Note: the PDK is modified. The flow below ran on IHP SG13G2 with a modified .lib file, in which the cells' delays, pin capacitances and power were randomly rescaled. The results are therefore not those of the original IHP SG13G2. The other PDK files (.lef, .gds, wire RC) are unchanged.

$ cat config.mk
export PLATFORM = ihp-sg13g2
export DESIGN_NAME = stopwatch_counter
export DESIGN_NICKNAME = d
export VERILOG_FILES = /design/src/rtl/stopwatch_counter_pkg.sv /design/src/rtl/bcd_digit.sv /design/src/rtl/stopwatch_counter.sv
export SDC_FILE = /design/constraint.sdc
export NUM_CORES = 1
export LEC_CHECK = 0
export BUFFER_PORTS_ARGS = -buffer_cell sg13g2_buf_2
export CAP_MARGIN = 10
export CORE_ASPECT_RATIO = 1.2
export CORE_MARGIN = 22
export CORE_UTILIZATION = 30
export CTS_CLUSTER_SIZE = 4
export DETAILED_ROUTE_END_ITERATION = 10
export HOLD_SLACK_MARGIN = 0.02
export LIB_FILES = /design/modified/sg13g2_stdcell_typ_1p20V_25C.lib
export SKIP_CTS_REPAIR_TIMING = 1
export SLEW_MARGIN = 20
export SYNTH_ARGS = -nofsm -noshare
export SYNTH_HDL_FRONTEND = slang
export SYNTH_SLANG_ARGS = --single-unit
$ cat constraint.sdc
create_clock -name clk_in -period 1.85 [get_ports clk_in]
set_input_delay 0.4625 -clock clk_in [delete_from_list [all_inputs] [get_ports clk_in]]
set_output_delay 0.4625 -clock clk_in [all_outputs]
set_load 0.02 [all_outputs]
$ cat src/rtl/stopwatch_counter_pkg.sv
// rtl/stopwatch_counter_pkg.sv - shared types and constants for the BCD stopwatch
package stopwatch_counter_pkg;

    typedef enum logic [1:0] {
        IDLE  = 2'd0,
        RUN   = 2'd1,
        PAUSE = 2'd2
    } state_t;

    localparam int BCD_W = 4;

    localparam logic [BCD_W-1:0] TENTHS_MAX    = 4'd9;
    localparam logic [BCD_W-1:0] SEC_UNITS_MAX = 4'd9;
    localparam logic [BCD_W-1:0] SEC_TENS_MAX  = 4'd5;
    localparam logic [BCD_W-1:0] MIN_UNITS_MAX = 4'd9;

endpackage

$ cat src/rtl/bcd_digit.sv
// rtl/bcd_digit.sv - one wrapping BCD digit of the stopwatch counting chain
module bcd_digit
    import stopwatch_counter_pkg::*;
#(
    parameter logic [BCD_W-1:0] MAX = 4'd9
) (
    input  logic             clk_in,
    input  logic             res,
    input  logic             inc,
    input  logic             clr,
    output logic [BCD_W-1:0] val,
    output logic             carry
);

    // Carry fires only on the increment that wraps this digit from MAX to zero.
    assign carry = inc & (val == MAX);

    // Digit register: clear wins, anything at or above MAX (including an illegal code) wraps to 0.
    always_ff @(posedge clk_in or posedge res) begin
        if (res) begin
            val <= '0;
        end else if (clr) begin
            val <= '0;
        end else if (inc) begin
            if (val >= MAX) begin
                val <= '0;
            end else begin
                val <= val + 4'd1;
            end
        end
    end

endmodule

$ cat src/rtl/stopwatch_counter.sv
// rtl/stopwatch_counter.sv - MM:SS.t BCD stopwatch driven by the 10 Hz divider output
module stopwatch_counter
    import stopwatch_counter_pkg::*;
#(
    parameter bit               BOTH_EDGES   = 1'b1,
    parameter logic [BCD_W-1:0] MIN_TENS_MAX = 4'd5
) (
    input  logic        clk_in,
    input  logic        res,
    input  logic        tick_in,
    input  logic        start_stop,
    input  logic        lap,
    input  logic        clear,
    output logic [19:0] disp_bcd,
    output logic        running,
    output logic        lap_active,
    output logic        overflow
);

    state_t            state;
    state_t            state_next;
    logic              tick_d;
    logic              ev;
    logic              count_en;
    logic [4:0]        carry;
    logic [BCD_W-1:0]  tenths;
    logic [BCD_W-1:0]  sec_units;
    logic [BCD_W-1:0]  sec_tens;
    logic [BCD_W-1:0]  min_units;
    logic [BCD_W-1:0]  min_tens;
    logic [19:0]       live;
    logic [19:0]       snap;

    // The divider output is treated as data; every transition (or rising edge) is one tenth.
    assign ev       = BOTH_EDGES ? (tick_in ^ tick_d) : (tick_in & ~tick_d);
    assign count_en = ev & (state == RUN) & ~clear;
    assign live     = {min_tens, min_units, sec_tens, sec_units, tenths};
    assign disp_bcd = lap_active ? snap : live;

    // Previous-cycle copy of tick_in for edge detection; keeps sampling through clear.
    always_ff @(posedge clk_in or posedge res) begin
        if (res) begin
            tick_d <= 1'b0;
        end else begin
            tick_d <= tick_in;
        end
    end

    bcd_digit #(.MAX(TENTHS_MAX)) u_tenths (
        .clk_in(clk_in), .res(res), .inc(count_en), .clr(clear),
        .val(tenths), .carry(carry[0])
    );

    bcd_digit #(.MAX(SEC_UNITS_MAX)) u_sec_units (
        .clk_in(clk_in), .res(res), .inc(carry[0]), .clr(clear),
        .val(sec_units), .carry(carry[1])
    );

    bcd_digit #(.MAX(SEC_TENS_MAX)) u_sec_tens (
        .clk_in(clk_in), .res(res), .inc(carry[1]), .clr(clear),
        .val(sec_tens), .carry(carry[2])
    );

    bcd_digit #(.MAX(MIN_UNITS_MAX)) u_min_units (
        .clk_in(clk_in), .res(res), .inc(carry[2]), .clr(clear),
        .val(min_units), .carry(carry[3])
    );

    bcd_digit #(.MAX(MIN_TENS_MAX)) u_min_tens (
        .clk_in(clk_in), .res(res), .inc(carry[3]), .clr(clear),
        .val(min_tens), .carry(carry[4])
    );

    // State register; running is registered alongside so it always matches state.
    always_ff @(posedge clk_in or posedge res) begin
        if (res) begin
            state   <= IDLE;
            running <= 1'b0;
        end else begin
            state   <= state_next;
            running <= (state_next == RUN);
        end
    end

    // Run/pause control: clear overrides start_stop.
    always_comb begin
        state_next = state;
        if (clear) begin
            state_next = IDLE;
        end else if (start_stop) begin
            unique case (state)
                IDLE:    state_next = RUN;
                RUN:     state_next = PAUSE;
                PAUSE:   state_next = RUN;
                default: state_next = IDLE;
            endcase
        end
    end

    // Lap freeze: snapshot taken from the pre-increment live count when freezing in RUN.
    always_ff @(posedge clk_in or posedge res) begin
        if (res) begin
            lap_active <= 1'b0;
            snap       <= '0;
        end else if (clear) begin
            lap_active <= 1'b0;
        end else if (lap) begin
            unique case (state)
                RUN: begin
                    lap_active <= ~lap_active;
                    if (!lap_active) begin
                        snap <= live;
                    end
                end
                PAUSE:   lap_active <= 1'b0;
                default: lap_active <= lap_active;
            endcase
        end
    end

    // Sticky wrap flag, set when the top digit carries out of 59:59.9.
    always_ff @(posedge clk_in or posedge res) begin
        if (res) begin
            overflow <= 1'b0;
        end else if (clear) begin
            overflow <= 1'b0;
        end else if (carry[4]) begin
            overflow <= 1'b1;
        end
    end

endmodule

$ cat ihp-sg13g2_excerpts/config.mk
# From ihp-sg13g2/config.mk (excerpt)
# A value set with ?= is a default, which the design's own settings replace.
export DONT_USE_CELLS += \
sg13g2_lgcp_1 \
sg13g2_sighold \
sg13g2_slgcp_1 \
sg13g2_dfrbp_2
export CORE_MARGIN ?= 17.5
export PLACE_DENSITY ?= 0.65
export MIN_ROUTING_LAYER    ?= Metal2
export MAX_ROUTING_LAYER    ?= Metal5
$ cat ihp-sg13g2_excerpts/tech.lef
# From ihp-sg13g2/lef/sg13g2_tech.lef (excerpt)
LAYER Metal1
  TYPE ROUTING ;
  DIRECTION HORIZONTAL ;
  PITCH 0.42 ;
  WIDTH 0.16 ;
END Metal1
LAYER Metal2
  TYPE ROUTING ;
  DIRECTION VERTICAL ;
  PITCH 0.48 ;
  WIDTH 0.20 ;
END Metal2
LAYER Metal3
  TYPE ROUTING ;
  DIRECTION HORIZONTAL ;
  PITCH 0.42 ;
  WIDTH 0.20 ;
END Metal3
LAYER Metal4
  TYPE ROUTING ;
  DIRECTION VERTICAL ;
  PITCH 0.48 ;
  WIDTH 0.20 ;
END Metal4
LAYER Metal5
  TYPE ROUTING ;
  DIRECTION HORIZONTAL ;
  PITCH 0.42 ;
  WIDTH 0.20 ;
END Metal5
# From ihp-sg13g2/lef/sg13g2_stdcell.lef (excerpt)
SITE CoreSite
  CLASS CORE ;
  SIZE 0.48 BY 3.78 ;
END CoreSite
$ cat ihp-sg13g2_excerpts/setRC.tcl
# From ihp-sg13g2/setRC.tcl (excerpt)
# Resistance in kohm and capacitance in pF, per um of wire. Final timing uses extracted values instead.
set_layer_rc -layer Metal2 -resistance 2.53519E-03 -capacitance 1.69121E-04
set_layer_rc -layer Metal3 -resistance 1.54329E-03 -capacitance 1.82832E-04
set_layer_rc -layer Metal4 -resistance 6.31424E-04 -capacitance 1.66454E-04
set_layer_rc -layer Metal5 -resistance 6.84051E-04 -capacitance 8.57431E-05
set_wire_rc -signal -resistance 2.07259E-03 -capacitance 1.73072E-04
set_wire_rc -clock -resistance 2.48603E-03 -capacitance 1.44812E-04
$ cat ihp-sg13g2_excerpts/modified/cells.lib
/* modified .lib (not the original values) */
/* An excerpt, not the whole library; the values are the modified ones that the flow read. It holds,
   for a selection of cell families, the type with the most instances after synthesis of the first
   run. It also covers part of the worst setup path after synthesis of the first run. Delay tables
   are given for some arcs of that path, cut to the rows and columns near its slews and loads. Of an
   arc's conditions, only those that set its delay on the path are kept. The other tables are
   samples, cut to their first index points. Other cells, attributes and tables are omitted. */
/* /design/modified/sg13g2_stdcell_typ_1p20V_25C.lib (modified) */
library (sg13g2_stdcell_typ_1p20V_25C) {
  delay_model : table_lookup;
  capacitive_load_unit (1,pf);
  leakage_power_unit : "1pW";
  time_unit : "1ns";
  voltage_unit : "1V";
  nom_voltage : 1.2;
  power_lut_template (POWER_7x7ds1) {
    variable_1 : input_transition_time;
    variable_2 : total_output_net_capacitance;
  }
  lu_table_template (TIMING_DELAY_7x7ds1) {
    variable_1 : input_net_transition;
    variable_2 : total_output_net_capacitance;
  }
  power_lut_template (passive_POWER_7x1ds1) {
    variable_1 : input_transition_time;
  }
  cell (sg13g2_a21oi_1) {
    area : 9.072;
    cell_leakage_power : 65.2519;
    pin (Y) {
      direction : "output";
      function : "!((A1*A2)+B1)";
      max_capacitance : 0.3;
      timing () {
        related_pin : "A2";
        timing_sense : negative_unate;
        timing_type : combinational;
        cell_rise (TIMING_DELAY_7x7ds1) {
          index_1 ("0.0186, 0.0966");
          index_2 ("0.001, 0.0234");
          values ( \
            "0.0692313, 0.234928", \
            "0.104737, 0.276743" \
          );
        }
      }
      internal_power () {
        related_pin : "B1";
        rise_power (POWER_7x7ds1) {
          index_1 ("0.0186, 0.0966, 0.174");
          index_2 ("0.001, 0.0234");
          values ( \
            "0.0035056, 0.00420504", \
            "0.00341268, 0.00381602", \
            "0.00365341, 0.00369635" \
          );
        }
      }
    }
    pin (A1) {
      direction : "input";
      capacitance : 0.00364684;
      rise_capacitance : 0.00361296;
      fall_capacitance : 0.00368072;
    }
    pin (A2) {
      direction : "input";
      capacitance : 0.00368988;
      rise_capacitance : 0.00374594;
      fall_capacitance : 0.00363382;
    }
    pin (B1) {
      direction : "input";
      capacitance : 0.00348273;
      rise_capacitance : 0.00356805;
      fall_capacitance : 0.00339743;
    }
  }
  cell (sg13g2_and2_1) {
    area : 9.072;
    cell_leakage_power : 70.1811;
    pin (X) {
      direction : "output";
      function : "(A*B)";
      max_capacitance : 0.3;
      timing () {
        related_pin : "A";
        timing_sense : positive_unate;
        timing_type : combinational;
        cell_rise (TIMING_DELAY_7x7ds1) {
          index_1 ("0.0186, 0.0966, 0.174");
          index_2 ("0.001, 0.0234");
          values ( \
            "0.0775681, 0.158046", \
            "0.11523, 0.196847", \
            "0.139945, 0.222528" \
          );
        }
      }
    }
    pin (A) {
      direction : "input";
      capacitance : 0.00348331;
      rise_capacitance : 0.00348579;
      fall_capacitance : 0.00348081;
    }
    pin (B) {
      direction : "input";
      capacitance : 0.00347448;
      rise_capacitance : 0.00354762;
      fall_capacitance : 0.00340135;
    }
  }
  cell (sg13g2_buf_1) {
    area : 7.2576;
    cell_leakage_power : 78.3251;
    pin (X) {
      direction : "output";
      function : "A";
      max_capacitance : 0.3;
      timing () {
        related_pin : "A";
        timing_sense : positive_unate;
        timing_type : combinational;
        cell_rise (TIMING_DELAY_7x7ds1) {
          index_1 ("0.0186, 0.0966");
          index_2 ("0.001, 0.0234");
          values ( \
            "0.0591441, 0.137225", \
            "0.0987394, 0.177581" \
          );
        }
      }
    }
    pin (A) {
      direction : "input";
      capacitance : 0.00221812;
      rise_capacitance : 0.00224688;
      fall_capacitance : 0.00218937;
    }
  }
  cell (sg13g2_dfrbpq_1) {
    area : 48.9888;
    cell_leakage_power : 382.887;
    pin (Q) {
      direction : "output";
      function : "IQ";
      max_capacitance : 0.3;
      timing () {
        related_pin : "CLK";
        timing_sense : non_unate;
        timing_type : rising_edge;
        cell_rise (TIMING_DELAY_7x7ds1) {
          index_1 ("0.0186, 0.0966");
          index_2 ("0.001, 0.0234");
          values ( \
            "0.203206, 0.288023", \
            "0.252048, 0.337613" \
          );
        }
      }
    }
    pin (CLK) {
      direction : "input";
      capacitance : 0.00276968;
      rise_capacitance : 0.00296935;
      fall_capacitance : 0.00253673;
      internal_power () {
        rise_power (passive_POWER_7x1ds1) {
          index_1 ("0.0186, 0.0966");
          values ( \
            "0.0202156, 0.0195087" \
          );
        }
      }
    }
    pin (D) {
      direction : "input";
      capacitance : 0.00141962;
      rise_capacitance : 0.00140953;
      fall_capacitance : 0.00142972;
    }
    pin (RESET_B) {
      direction : "input";
      capacitance : 0.00508666;
      rise_capacitance : 0.00509659;
      fall_capacitance : 0.00507838;
    }
    ff (IQ,IQN) {
      clear : "RESET_B'";
      clocked_on : "CLK";
      next_state : "D";
    }
  }
  cell (sg13g2_inv_1) {
    area : 5.4432;
    cell_leakage_power : 32.1316;
    pin (Y) {
      direction : "output";
      function : "!(A)";
      max_capacitance : 0.3;
      timing () {
        related_pin : "A";
        timing_sense : negative_unate;
        timing_type : combinational;
        cell_rise (TIMING_DELAY_7x7ds1) {
          index_1 ("0.0186, 0.0966");
          index_2 ("0.001, 0.0234");
          values ( \
            "0.0213873, 0.0882928", \
            "0.0414267, 0.132474" \
          );
        }
      }
    }
    pin (A) {
      direction : "input";
      capacitance : 0.0025807;
      rise_capacitance : 0.00262728;
      fall_capacitance : 0.00253414;
    }
  }
  cell (sg13g2_mux2_1) {
    area : 18.144;
    cell_leakage_power : 174.901;
    pin (X) {
      direction : "output";
      function : "(!S*A0)+(S*A1)";
      max_capacitance : 0.3;
      timing () {
        related_pin : "A0";
        timing_sense : positive_unate;
        timing_type : combinational;
        cell_rise (TIMING_DELAY_7x7ds1) {
          index_1 ("0.0186, 0.0966");
          index_2 ("0.001, 0.0234");
          values ( \
            "0.100314, 0.189982", \
            "0.145406, 0.235497" \
          );
        }
      }
      internal_power () {
        related_pin : "S";
        rise_power (POWER_7x7ds1) {
          index_1 ("0.0186, 0.0966");
          index_2 ("0.001, 0.0234");
          values ( \
            "0.0154305, 0.0160775", \
            "0.0152752, 0.0158894" \
          );
        }
      }
    }
    pin (A0) {
      direction : "input";
      capacitance : 0.00283616;
      rise_capacitance : 0.00287947;
      fall_capacitance : 0.00279284;
    }
    pin (A1) {
      direction : "input";
      capacitance : 0.0029423;
      rise_capacitance : 0.00298544;
      fall_capacitance : 0.00289917;
    }
    pin (S) {
      direction : "input";
      capacitance : 0.00515132;
      rise_capacitance : 0.00519852;
      fall_capacitance : 0.00510411;
    }
  }
  cell (sg13g2_nand2_1) {
    area : 7.2576;
    cell_leakage_power : 34.1232;
    pin (Y) {
      direction : "output";
      function : "!(A*B)";
      max_capacitance : 0.3;
    }
    pin (A) {
      direction : "input";
      capacitance : 0.00277049;
      rise_capacitance : 0.00281053;
      fall_capacitance : 0.00273045;
    }
    pin (B) {
      direction : "input";
      capacitance : 0.002859;
      rise_capacitance : 0.00297219;
      fall_capacitance : 0.00274579;
    }
  }
  cell (sg13g2_nand3_1) {
    area : 9.072;
    pin (Y) {
      direction : "output";
      function : "!(A*B*C)";
      max_capacitance : 0.3;
      timing () {
        related_pin : "C";
        timing_sense : negative_unate;
        timing_type : combinational;
        cell_fall (TIMING_DELAY_7x7ds1) {
          index_1 ("0.0186, 0.0966, 0.174");
          index_2 ("0.001, 0.0234, 0.039");
          values ( \
            "0.0571511, 0.192513, 0.285443", \
            "0.0828929, 0.223763, 0.317191", \
            "0.099889, 0.250183, 0.344842" \
          );
        }
      }
    }
    pin (A) {
      direction : "input";
      capacitance : 0.00276458;
      rise_capacitance : 0.00279911;
      fall_capacitance : 0.00273005;
    }
    pin (B) {
      direction : "input";
      capacitance : 0.00288911;
      rise_capacitance : 0.00299031;
      fall_capacitance : 0.00278791;
    }
    pin (C) {
      direction : "input";
      capacitance : 0.00286;
      rise_capacitance : 0.00297624;
      fall_capacitance : 0.00274377;
    }
  }
  cell (sg13g2_nor2_1) {
    area : 7.2576;
    cell_leakage_power : 48.9249;
    pin (Y) {
      direction : "output";
      function : "!(A+B)";
      max_capacitance : 0.3;
      timing () {
        related_pin : "A";
        timing_sense : negative_unate;
        timing_type : combinational;
        cell_rise (TIMING_DELAY_7x7ds1) {
          index_1 ("0.0186, 0.0966, 0.174");
          index_2 ("0.001, 0.0234, 0.039");
          values ( \
            "0.0629219, 0.259375, 0.394044", \
            "0.0984159, 0.30606, 0.441182", \
            "0.117702, 0.346794, 0.483639" \
          );
        }
      }
    }
    pin (A) {
      direction : "input";
      capacitance : 0.00304068;
      rise_capacitance : 0.00301218;
      fall_capacitance : 0.00306918;
    }
    pin (B) {
      direction : "input";
      capacitance : 0.00291906;
      rise_capacitance : 0.00299277;
      fall_capacitance : 0.00284534;
    }
  }
  cell (sg13g2_o21ai_1) {
    area : 9.072;
    cell_leakage_power : 62.0536;
    pin (Y) {
      direction : "output";
      function : "!((A1+A2)*B1)";
      max_capacitance : 0.3;
      timing () {
        related_pin : "A1";
        timing_sense : negative_unate;
        timing_type : combinational;
        cell_rise (TIMING_DELAY_7x7ds1) {
          index_1 ("0.0186, 0.0966");
          index_2 ("0.001, 0.0234, 0.039");
          values ( \
            "0.10561, 0.353331, 0.522955", \
            "0.15065, 0.404531, 0.574602" \
          );
        }
      }
    }
    pin (A1) {
      direction : "input";
      capacitance : 0.00310183;
      rise_capacitance : 0.00318705;
      fall_capacitance : 0.00301661;
    }
    pin (A2) {
      direction : "input";
      capacitance : 0.00307335;
      rise_capacitance : 0.00324534;
      fall_capacitance : 0.00290137;
    }
    pin (B1) {
      direction : "input";
      capacitance : 0.00295286;
      rise_capacitance : 0.00303565;
      fall_capacitance : 0.00287007;
    }
  }
  cell (sg13g2_or2_1) {
    area : 9.072;
    cell_leakage_power : 83.8734;
    pin (X) {
      direction : "output";
      function : "(A+B)";
      max_capacitance : 0.3;
    }
    pin (A) {
      direction : "input";
      capacitance : 0.00318469;
      rise_capacitance : 0.0031725;
      fall_capacitance : 0.00319687;
    }
    pin (B) {
      direction : "input";
      capacitance : 0.00296328;
      rise_capacitance : 0.00303016;
      fall_capacitance : 0.0028964;
    }
  }
  cell (sg13g2_or4_1) {
    area : 14.5152;
    pin (X) {
      direction : "output";
      function : "(A+B+C+D)";
      max_capacitance : 0.3;
      timing () {
        related_pin : "C";
        timing_sense : positive_unate;
        timing_type : combinational;
        cell_fall (TIMING_DELAY_7x7ds1) {
          index_1 ("0.0966, 0.174");
          index_2 ("0.001, 0.0234");
          values ( \
            "0.293553, 0.427089", \
            "0.326243, 0.461085" \
          );
        }
      }
    }
    pin (A) {
      direction : "input";
      capacitance : 0.00333833;
      rise_capacitance : 0.00335532;
      fall_capacitance : 0.00332134;
    }
    pin (B) {
      direction : "input";
      capacitance : 0.00322132;
      rise_capacitance : 0.0032666;
      fall_capacitance : 0.00317606;
    }
    pin (C) {
      direction : "input";
      capacitance : 0.00317906;
      rise_capacitance : 0.00324483;
      fall_capacitance : 0.00311331;
    }
    pin (D) {
      direction : "input";
      capacitance : 0.00307315;
      rise_capacitance : 0.00320768;
      fall_capacitance : 0.00293863;
    }
  }
  cell (sg13g2_xnor2_1) {
    area : 14.5152;
    cell_leakage_power : 75.9591;
    pin (Y) {
      direction : "output";
      function : "!(A^B)";
      max_capacitance : 0.3;
    }
    pin (A) {
      direction : "input";
      capacitance : 0.00511583;
      rise_capacitance : 0.00514603;
      fall_capacitance : 0.00508563;
    }
    pin (B) {
      direction : "input";
      capacitance : 0.00463036;
      rise_capacitance : 0.00464975;
      fall_capacitance : 0.00461098;
    }
  }
  cell (sg13g2_xor2_1) {
    area : 14.5152;
    pin (X) {
      direction : "output";
      function : "(A^B)";
      max_capacitance : 0.3;
      timing () {
        related_pin : "A";
        timing_sense : positive_unate;
        timing_type : combinational;
        when : "!B";
        cell_rise (TIMING_DELAY_7x7ds1) {
          index_1 ("0.0186, 0.0966");
          index_2 ("0.001, 0.0234, 0.039");
          values ( \
            "0.0775822, 0.222091, 0.319778", \
            "0.117398, 0.261175, 0.359104" \
          );
        }
      }
    }
    pin (A) {
      direction : "input";
      capacitance : 0.0052282;
      rise_capacitance : 0.00529042;
      fall_capacitance : 0.00516596;
    }
    pin (B) {
      direction : "input";
      capacitance : 0.00467341;
      rise_capacitance : 0.00474726;
      fall_capacitance : 0.00459955;
    }
  }
}
(results with the modified .lib)
After elaboration in Yosys (flattened, before gate mapping). Cells that the tools add are included.

Logic and storage cells: 75. Input port bits: 6. Bits in registers: 46.

$lt $le $gt $ge: 5. Equality and inequality tests: 8. Mux-type cells: 24. Add/subtract/negate cells: 5. Bitwise operators: 10. Reduce and logical (&&, ||, !) cells: 12.

Operator list (count): 4-bit 2-to-1 mux (15); 4-bit by 1-bit adder with 4-bit output, second input constant (5); 20-bit 2-to-1 mux (1); 2-bit nonzero test (7); 4-bit equality test, second input constant (3); 4-bit greater-or-equal comparator, second input constant (3); 4-bit by 3-bit equality test with 1-bit output, second input constant (2); 4-bit by 3-bit greater-or-equal comparator with 1-bit output, second input constant (2); 1-bit AND (7); 2-bit by 1-bit equality test with 1-bit output, second input constant (2); 1-bit 2-to-1 mux (4); 2-bit 2-to-1 mux (2); 2-bit one-hot mux with 2 select lines (1); 3-bit AND reduction (1); 3-bit nonzero test (1); 2-bit equality test, second input constant (1); 2-bit logical NOT (1); 1-bit NOT (2); 1-bit one-hot mux with 2 select lines (1); 2-bit AND reduction (1); 2-bit OR reduction (1); 1-bit bitwise XOR (1).

Longest topological paths before layout. Gate-level depths: netlist of the first run.

Depth after elaboration: 10. Mapped depth: 6. Depth with buffers taken out: 5.

Hierarchy. From an unflattened synthesis of the first run, not the netlist that was laid out.

Cell total of the unflattened synthesis: 211. Area, all modules: 4105.9 µm².

Modules (own cells, without submodules): stopwatch_counter (cells an instance 91, sequential area each 1273.7 µm², area an instance 2311.5 µm², instances 1); bcd_digit (u_min_units ...) (cells an instance 26, sequential area each 196.0 µm², area an instance 393.7 µm², instances 3); bcd_digit (u_min_tens ...) (cells an instance 21, sequential area each 147.0 µm², area an instance 306.6 µm², instances 2).

Worst setup path after synthesis of the first run. Ideal clock, no wire load.

Path kind: input-to-reg. From: input port tick_in. To: register u_min_units.val[3]. Slack: 0.112 ns. Library setup time: 0.173 ns. Data arrival time: 1.565 ns. Cell stages on the path: 5. Cell sequence: xor2_1 nand3_1 or3_1 or4_1 a21oi_1.

Cells in the longest elaborated chain, start to end: 7.

RTL lines: from (decl) (line stopwatch_counter.sv:10) `input logic tick_in,`; 1-bit bitwise XOR (line stopwatch_counter.sv:35) `assign ev = BOTH_EDGES ? (tick_in ^ tick_d) : (tick_in & ~tick_d);`; 1-bit AND (2 in series) (line stopwatch_counter.sv:36) `assign count_en = ev & (state == RUN) & ~clear;`; 1-bit AND (3 in series) (line bcd_digit.sv:16) `assign carry = inc & (val == MAX);`; 2-bit nonzero test (no source line); to (signal assigned) (line bcd_digit.sv:28) `val <= val + 4'd1;`; to (decl) (line bcd_digit.sv:11) `output logic [BCD_W-1:0] val,`.

No other way between the ends. A chain may end at the register's enable or synchronous reset.

Final worst setup path of the first run.
From: register lap_active. To: output port disp_bcd[16].

Cells in the longest elaborated chain, start to end: 1.

RTL lines: from (decl) (line stopwatch_counter.sv:16) `output logic lap_active,`; from (signal assigned) (line stopwatch_counter.sv:110) `lap_active <= ~lap_active;`; from (signal assigned) (line stopwatch_counter.sv:116) `default: lap_active <= lap_active;`; 20-bit 2-to-1 mux; to (decl) (line stopwatch_counter.sv:14) `output logic [19:0] disp_bcd,`.

No other way between the ends.

Cells and area after synthesis of the first run, for the excerpt's cell types.
Cells by type: dfrbpq_1 (count 44, total area 2155.5 µm²); mux2_1 (count 31, total area 562.5 µm²); nand2_1 (count 20, total area 145.2 µm²); a21oi_1 (count 18, total area 163.3 µm²); o21ai_1 (count 18, total area 163.3 µm²); nor2_1 (count 13, total area 94.3 µm²); inv_1 (count 10, total area 54.4 µm²); buf_1 (count 9, total area 65.3 µm²); nand3_1 (count 8, total area 72.6 µm²); and2_1 (count 4, total area 36.3 µm²); or2_1 (count 4, total area 36.3 µm²); or4_1 (count 2, total area 29.0 µm²); xnor2_1 (count 1, total area 14.5 µm²); xor2_1 (count 1, total area 14.5 µm²); other types (14) (count 45, total area 486.1 µm²); total (count 228, total area 4093.2 µm²).

Cell delays on the worst setup path before layout of the first run. Ideal clock, no wire load.

Path kind: input-to-reg. Arrival at the input port: 0.4625 ns.

Arcs: xor2_1 (arc A->X, edge in and out rise->rise, slew at the input 0.0000 ns, fanout 3, load 0.0094 pF, cell delay 0.1224 ns, output arrival 0.5849 ns); nand3_1 (arc C->Y, edge in and out rise->fall, slew at the input 0.1136 ns, fanout 6, load 0.0216 pF, cell delay 0.2179 ns, output arrival 0.8029 ns); or3_1 (arc A->X, edge in and out fall->fall, slew at the input 0.1998 ns, fanout 5, load 0.0147 pF, cell delay 0.3526 ns, output arrival 1.1555 ns); or4_1 (arc C->X, edge in and out fall->fall, slew at the input 0.1093 ns, fanout 1, load 0.0036 pF, cell delay 0.3146 ns, output arrival 1.4702 ns); a21oi_1 (arc A2->Y, edge in and out fall->rise, slew at the input 0.0681 ns, fanout 1, load 0.0014 pF, cell delay 0.0948 ns, output arrival 1.5650 ns).

Data arrival time: 1.5650 ns. Data required time: 1.6766 ns. Slack: 0.1116 ns.

(results with the modified .lib)
==> results of run 1 <==
## cell type report
type                            count  share of cell area (%)
Clock inverter                      4                   0.460
Timing Repair Buffer               60                    11.4
Multi-Input combinational cell    164                    38.6
Inverter                           10                    1.15
Clock buffer                        9                    2.76
Sequential cell                    44                    45.6
## metal layers
layer,track usage (%),share of wire (%)
Metal3,5.73,42
Metal5,0,0
Metal4,0,2.8
Metal2,10.8,55
## where the power goes
part	switching [uW]	internal, uW	total [uW]
clock	208	248	456
combinational	67.5	87.6	155
sequential	12.7	2400	2420
## per-stage QoR
| step | util (%) | hold WS, ns | power (uW) |
|---|---|---|---|
| 5_1_grt | 35.7 | 0.268 | 3090 |
| 6_report | 35.7 | 0.299 | 3030 |
| 3_3_place_gp | 34.2 | 0.372 | 2610 |
| 4_1_cts | 35.3 | 0.290 | 3040 |
| 2_1_floorplan | - | 0.359 | 2560 |
| 3_5_place_dp | 34.2 | 0.375 | 2610 |
## state kept, by name, summed over array words and instances (netlist names)
signal           flops
u_sec_tens.val       3
u_tenths.val         4
overflow             1
u_min_units.val      4
lap_active           1
tick_d               1
u_min_tens.val       3
running              1
state                2
u_sec_units.val      4
snap                20
## worst paths after layout
check,start,endpoint,slack [ns],depth (start not counted)
max in group asynchronous,res,snap[8],0.87,4
min in group asynchronous,res,u_min_tens.val[1],0.62,2
min reg2reg,overflow,overflow,0.39,2
min,tick_in,tick_d,0.30,1
max,lap_active,disp_bcd[16],0.15,3
max reg2reg,state[0],u_sec_tens.val[1],0.16,6
## cells by family (layout without fill, tap and decap cells)
logic type             count (synthesis)  in the layout  share of synthesized area [%]
buffers and inverters                 20             83                           3.15
AO/OA/AOI/OAI                         41             41                           9.39
multiplexers                          31             31                           13.7
AND/OR/NAND/NOR                       90             90                           20.3
XOR/XNOR                               2              2                          0.709
flip-flops                            44             44                           52.7
## cell usage in the layout (no fill, tap or decap), types with 2 or more instances in the layout
cell / Yosys / routed
nor2b_1: 8 / 8
nor4_2: 1 / 2
buf_4: 0 / 10
buf_8: 0 / 2
nand2_1: 20 / 20
a21o_1: 2 / 2
nand4_1: 5 / 5
dfrbpq_1: 44 / 43
o21ai_1: 18 / 18
nor4_1: 3 / 2
inv_1: 10 / 14
nor3_1: 6 / 5
nand2b_1: 6 / 6
and2_1: 4 / 4
mux2_1: 31 / 31
or4_1: 2 / 2
a21oi_1: 18 / 18
buf_1: 9 / 23
a22oi_1: 3 / 3
buf_2: 1 / 34
or2_1: 4 / 4
or3_1: 3 / 3
nand3_1: 8 / 8
nand3b_1: 4 / 4
nor2_1: 13 / 13
==> flow_metrics.tcl, run 1 <==
set metrics [dict create \
    post-dp-hpwl_mm 5.41 \
    ys_warn_count 1 \
    final.min_clock_period_ns 1.70 \
    wl_metal2_mm 3.86 \
    grt.total_usage_pct 3.97 \
    syn-num-nets 234 \
    first_global_vias 1810 \
    netlist-cell-type-count 28 \
    required_ns 1.39 \
    synthTopCellsByArea "dfrbpq_1 53%, mux2_1 14%, a21oi_1 4.0%" \
    finalSetupTns_ns 0 \
    diodes 0 \
    first_pass_iters 5 \
    cts_tree "done" \
    crit_buf_inv 2 \
    min_period_over_period_pct 91.9 \
    metal4_length_um 197 \
    cts_sinks 44 \
    ys_ff_latch 44 \
    routed_wl_mm 7.03 \
    syn_inst 228 \
    start_util_pct 30.9 \
    slowest_delay_ns 0.32 \
    num_vias 1800 \
    fin_nets 295 \
    wire_per_inst_um 24.2 \
    antenna_left 0 \
    max_freq_mhz 588 \
    fp.dieH_um 172 \
    cp-start-kind "register" \
    cts_root_buffer "buf_4" \
    syn2layout_area_growth_pct 15.5 \
    power_leakage_uw 0.423 \
    drtIter0Drc 68 \
    clock_latency_ns 0.28 \
    drv_slew 0 \
    setup_violations 0 \
    crit_family "buffers and inverters" \
    yosys-top-cells-count "44 x dfrbpq_1, 31 x mux2_1, 20 x nand2_1" \
    placement.io_buffers 28 \
    drv_fanout 0 \
    relSlewSlack_pct 89.0 \
    yosysTopAreaCell "dfrbpq_1" \
    nFillCells 856 \
    regArea_sq_mm 0.00216 \
    fin_ws_ns 0.149 \
    cts_buffers 9 \
    n_tap_cell 0 \
    critPathCaptureType "output port" \
    path_class "register to output port" \
    skew_ns 0.00429 \
    synth_area_sq_mm 0.00409 \
    stdcell_count 291 \
    synth_top_flop_cell "dfrbpq_1" \
    worst_pin_slew_ns 0.275 \
    syn-mean-instance-area_sq_um 18.0 \
    cp_data_arrival_time_ns 1.24 \
    grt_pass1_wl_mm 11.1 \
    status "finished, final reports clean" \
    worstPathCellList "buf_1 -> mux2_1 -> buf_2" \
    pwr_density_cell_mw_per_mm2 640 \
    cts_htree_levels 3 \
    die_w_um 151 \
    drv_cap 0 \
    io_pins 29 \
    worst_path_max_delay_cell "dfrbpq_2" \
    rsz0062_at_grt "false" \
    overflow 0 \
    gp_congestion 0.479 \
    multiInputGateArea_sq_mm 0.00183 \
    hold_path.class "primary input to register" \
    vias_per_cell 6.19 \
    clk_path_buf_depth 2 \
    dp_cells 275 \
    fin_area_sq_mm 0.00473 \
    rows 33 \
    coreArea_sq_mm 0.0132 \
    grt_max_degree 9 \
    drcViolationCount 0 \
    ys_seq_area_share_pct 52.7 \
    layout-drive-gt1-share_pct 17.5 \
    synth_top_area_share_pct 52.7 \
    clk_pin_slew_ns 0.05 \
    cp_max_fo 8 \
    metal3WireLength_mm 2.97 \
    dpl_cell_area_sq_mm 0.00452 \
    vdd_drop_max_mv 4.66 \
    hold_viol 0 \
    grt_antenna_before_repair 0 \
    yosysMostFrequentCell "dfrbpq_1" \
    place_ws_ns 0.00788 \
    design.die.area_sq_mm 0.0259 \
]
Power figures use the tool's default switching activity.
==> run 2: changes to the inputs <==
--- a/config.mk
+++ b/config.mk
@@ -7,6 +7,8 @@
 export LEC_CHECK = 0
 export BUFFER_PORTS_ARGS = -buffer_cell sg13g2_buf_2
 export CAP_MARGIN = 10
+export CELL_PAD_IN_SITES_DETAIL_PLACEMENT = 0
+export CELL_PAD_IN_SITES_GLOBAL_PLACEMENT = 2
 export CORE_ASPECT_RATIO = 1.2
 export CORE_MARGIN = 22
 export CORE_UTILIZATION = 30
@@ -14,6 +16,7 @@
 export DETAILED_ROUTE_END_ITERATION = 10
 export HOLD_SLACK_MARGIN = 0.02
 export LIB_FILES = /design/modified/sg13g2_stdcell_typ_1p20V_25C.lib
+export PLACE_DENSITY_LB_ADDON = 0.1
 export SKIP_CTS_REPAIR_TIMING = 1
 export SLEW_MARGIN = 20
 export SYNTH_ARGS = -nofsm -noshare
==> constraint.sdc (replaced) <==
create_clock -name clk_in -period 1.7 [get_ports clk_in]
set_input_delay 0.425 -clock clk_in [delete_from_list [all_inputs] [get_ports clk_in]]
set_output_delay 0.425 -clock clk_in [all_outputs]
set_load 0.02 [all_outputs]
(results with the modified .lib)
==> flow_metrics.tcl, run 2 (synthesis results as in run 1) <==
set metrics [dict create \
    status "finished, final reports clean" \
    largest_reg_flops 20 \
    drv_cap 0 \
    clock_latency_ns 0.29 \
    worstReg2RegEnd "u_min_units.val[3]" \
    max_freq_mhz 632 \
    drv_slew 0 \
    drcViolationCount 0 \
    top_register "snap" \
    hold_path.class "primary input to register" \
    first_pass_iters 4 \
    n_tap_cell 0 \
    rrSetupSlack_ns 0.13 \
    regArea_sq_mm 0.00216 \
    fin_ws_ns 0.118 \
    min_to "tick_d" \
    multiInputGateArea_sq_mm 0.00182 \
    fp.dieH_um 172 \
    io_pins 29 \
    final_common_cell "dfrbpq_1" \
    grt.total_usage_pct 4.41 \
    layout_common_cells "42 x dfrbpq_1, 41 x buf_1, 33 x buf_2" \
    cts_tree "done" \
    fin_nets 315 \
    cts_sinks 44 \
    combPwrFrac_pct 5.6 \
    diodes 0 \
    final.min_clock_period_ns 1.58 \
    clk_pin_slew_ns 0.06 \
    slowest_delay_ns 0.29 \
    p_switching_uw 330 \
    grt_max_degree 9 \
    pwr_density_cell_mw_per_mm2 676 \
    routed_wl_mm 7.73 \
    cp_max_fo 8 \
    design.die.area_sq_mm 0.0259 \
    required_ns 1.27 \
    num_vias 1820 \
    relSlewSlack_pct 89.5 \
    vias_per_cell 5.85 \
    p_clk_share_pct 15.3 \
    intPower_uw 2990 \
    metal2_usage_pct 11.1 \
    busiest_layer "Metal2" \
    metal4_usage_pct 0 \
    cp-start-kind "register" \
    worst_pin_slew_ns 0.262 \
    clk_path_buf_depth 2 \
    cts_buffers 9 \
    cp_data_arrival_time_ns 1.16 \
    grt_pass1_wl_mm 12.3 \
    min_from "tick_in" \
    nFillCells 866 \
    switching_share_pct 9.95 \
    post-route-util_pct 37.1 \
    metal3_usage_pct 7.00 \
    syn2layout_area_growth_pct 20.1 \
    rows 33 \
    stdcell_count 311 \
    grt_antenna_before_repair 0 \
    critPathCaptureType "output port" \
    r2r-start "state[0]" \
    hold_viol 0 \
    min_period_over_period_pct 93.0 \
    seq_power_share_pct 79.1 \
    vdd_drop_max_mv 4.31 \
    coreArea_sq_mm 0.0132 \
    finalPower_uw 3320 \
    hold_depth 1 \
    overflow 0 \
    start_util_pct 30.9 \
    power_leakage_uw 0.411 \
    worstPathCellList "buf_8 -> buf_1 -> o21ai_1 -> buf_2" \
    placement.io_buffers 28 \
    post-dp-hpwl_mm 5.85 \
    die_w_um 151 \
    layout-drive-gt1-share_pct 17.0 \
    cts_root_buffer "buf_4" \
    r2r_cells 5 \
    place_ws_ns -0.0973 \
    wire_per_inst_um 24.9 \
    first_global_vias 1925 \
    setup_violations 0 \
    antenna_left 0 \
    dp_cells 291 \
    gp_congestion 0.471 \
    drv_fanout 0 \
    skew_ns 0.00544 \
    worst_path_max_delay_cell "dfrbpq_2" \
    cts_htree_levels 3 \
    rsz0062_at_grt "true" \
    drtIter0Drc 55 \
    path_class "register to output port" \
]
## run 2: per-layer routing
metal	part of all wire (%)	wire length (um)
Metal2	56	4300
Metal3	44	3380
Metal5	0.013	1
Metal4	0.69	53
## run 2: through the flow
step | area, sq um | setup TNS, ns | hold slack (ns)
6_report | 4920 | 0 | 0.256
5_1_grt | 4920 | -0.0127 | 0.218
4_1_cts | 4830 | -1.02 | 0.236
3_5_place_dp | 4680 | -0.355 | 0.369
3_3_place_gp | 4680 | -0.292 | 0.364
2_1_floorplan | 4090 | 0 | 0.359
## run 2: worst max-delay path: cells and delay by family (launching register included)
kind,cells,cell delay (ns)
flops,1,0.29
buf+inv,3,0.40
compound gates,1,0.19
## run 2: worst max-delay path by stage
stage | slack, ns | startpoint | to | depth (start not counted)
after detailed placement | -0.1 | tick_in | u_sec_units.val[2] | 7
after global placement | -0.06 | tick_in | u_sec_units.val[2] | 7
after floorplan | 0.006 | tick_in | u_min_units.val[3] | 5
after global routing | -0.01 | state[0] | u_sec_tens.val[1] | 6
final | 0.12 | lap_active | disp_bcd[14] | 4
after CTS | -0.09 | lap_active | disp_bcd[14] | 5
## run 2: power by group through the flow
| stage | Sequential, uW | Clock, uW | Combinational, uW |
|---|---|---|---|
| floorplan | 2670 | 0 | 114 |
| global placement | 2670 | 0 | 183 |
| detailed placement | 2670 | 0 | 183 |
| CTS | 2620 | 533 | 183 |
| global route | 2620 | 574 | 202 |
| finish | 2630 | 509 | 186 |
## run 2: area by class of cell
| type | count | area share (%) |
|---|---|---|
| flip-flops and latches | 44 | 43.9 |
| clock buffers | 9 | 2.66 |
| multi-input cells | 164 | 37.0 |
| inverters | 10 | 1.11 |
| clock inverters | 4 | 0.443 |
| repair buffers | 80 | 14.8 |
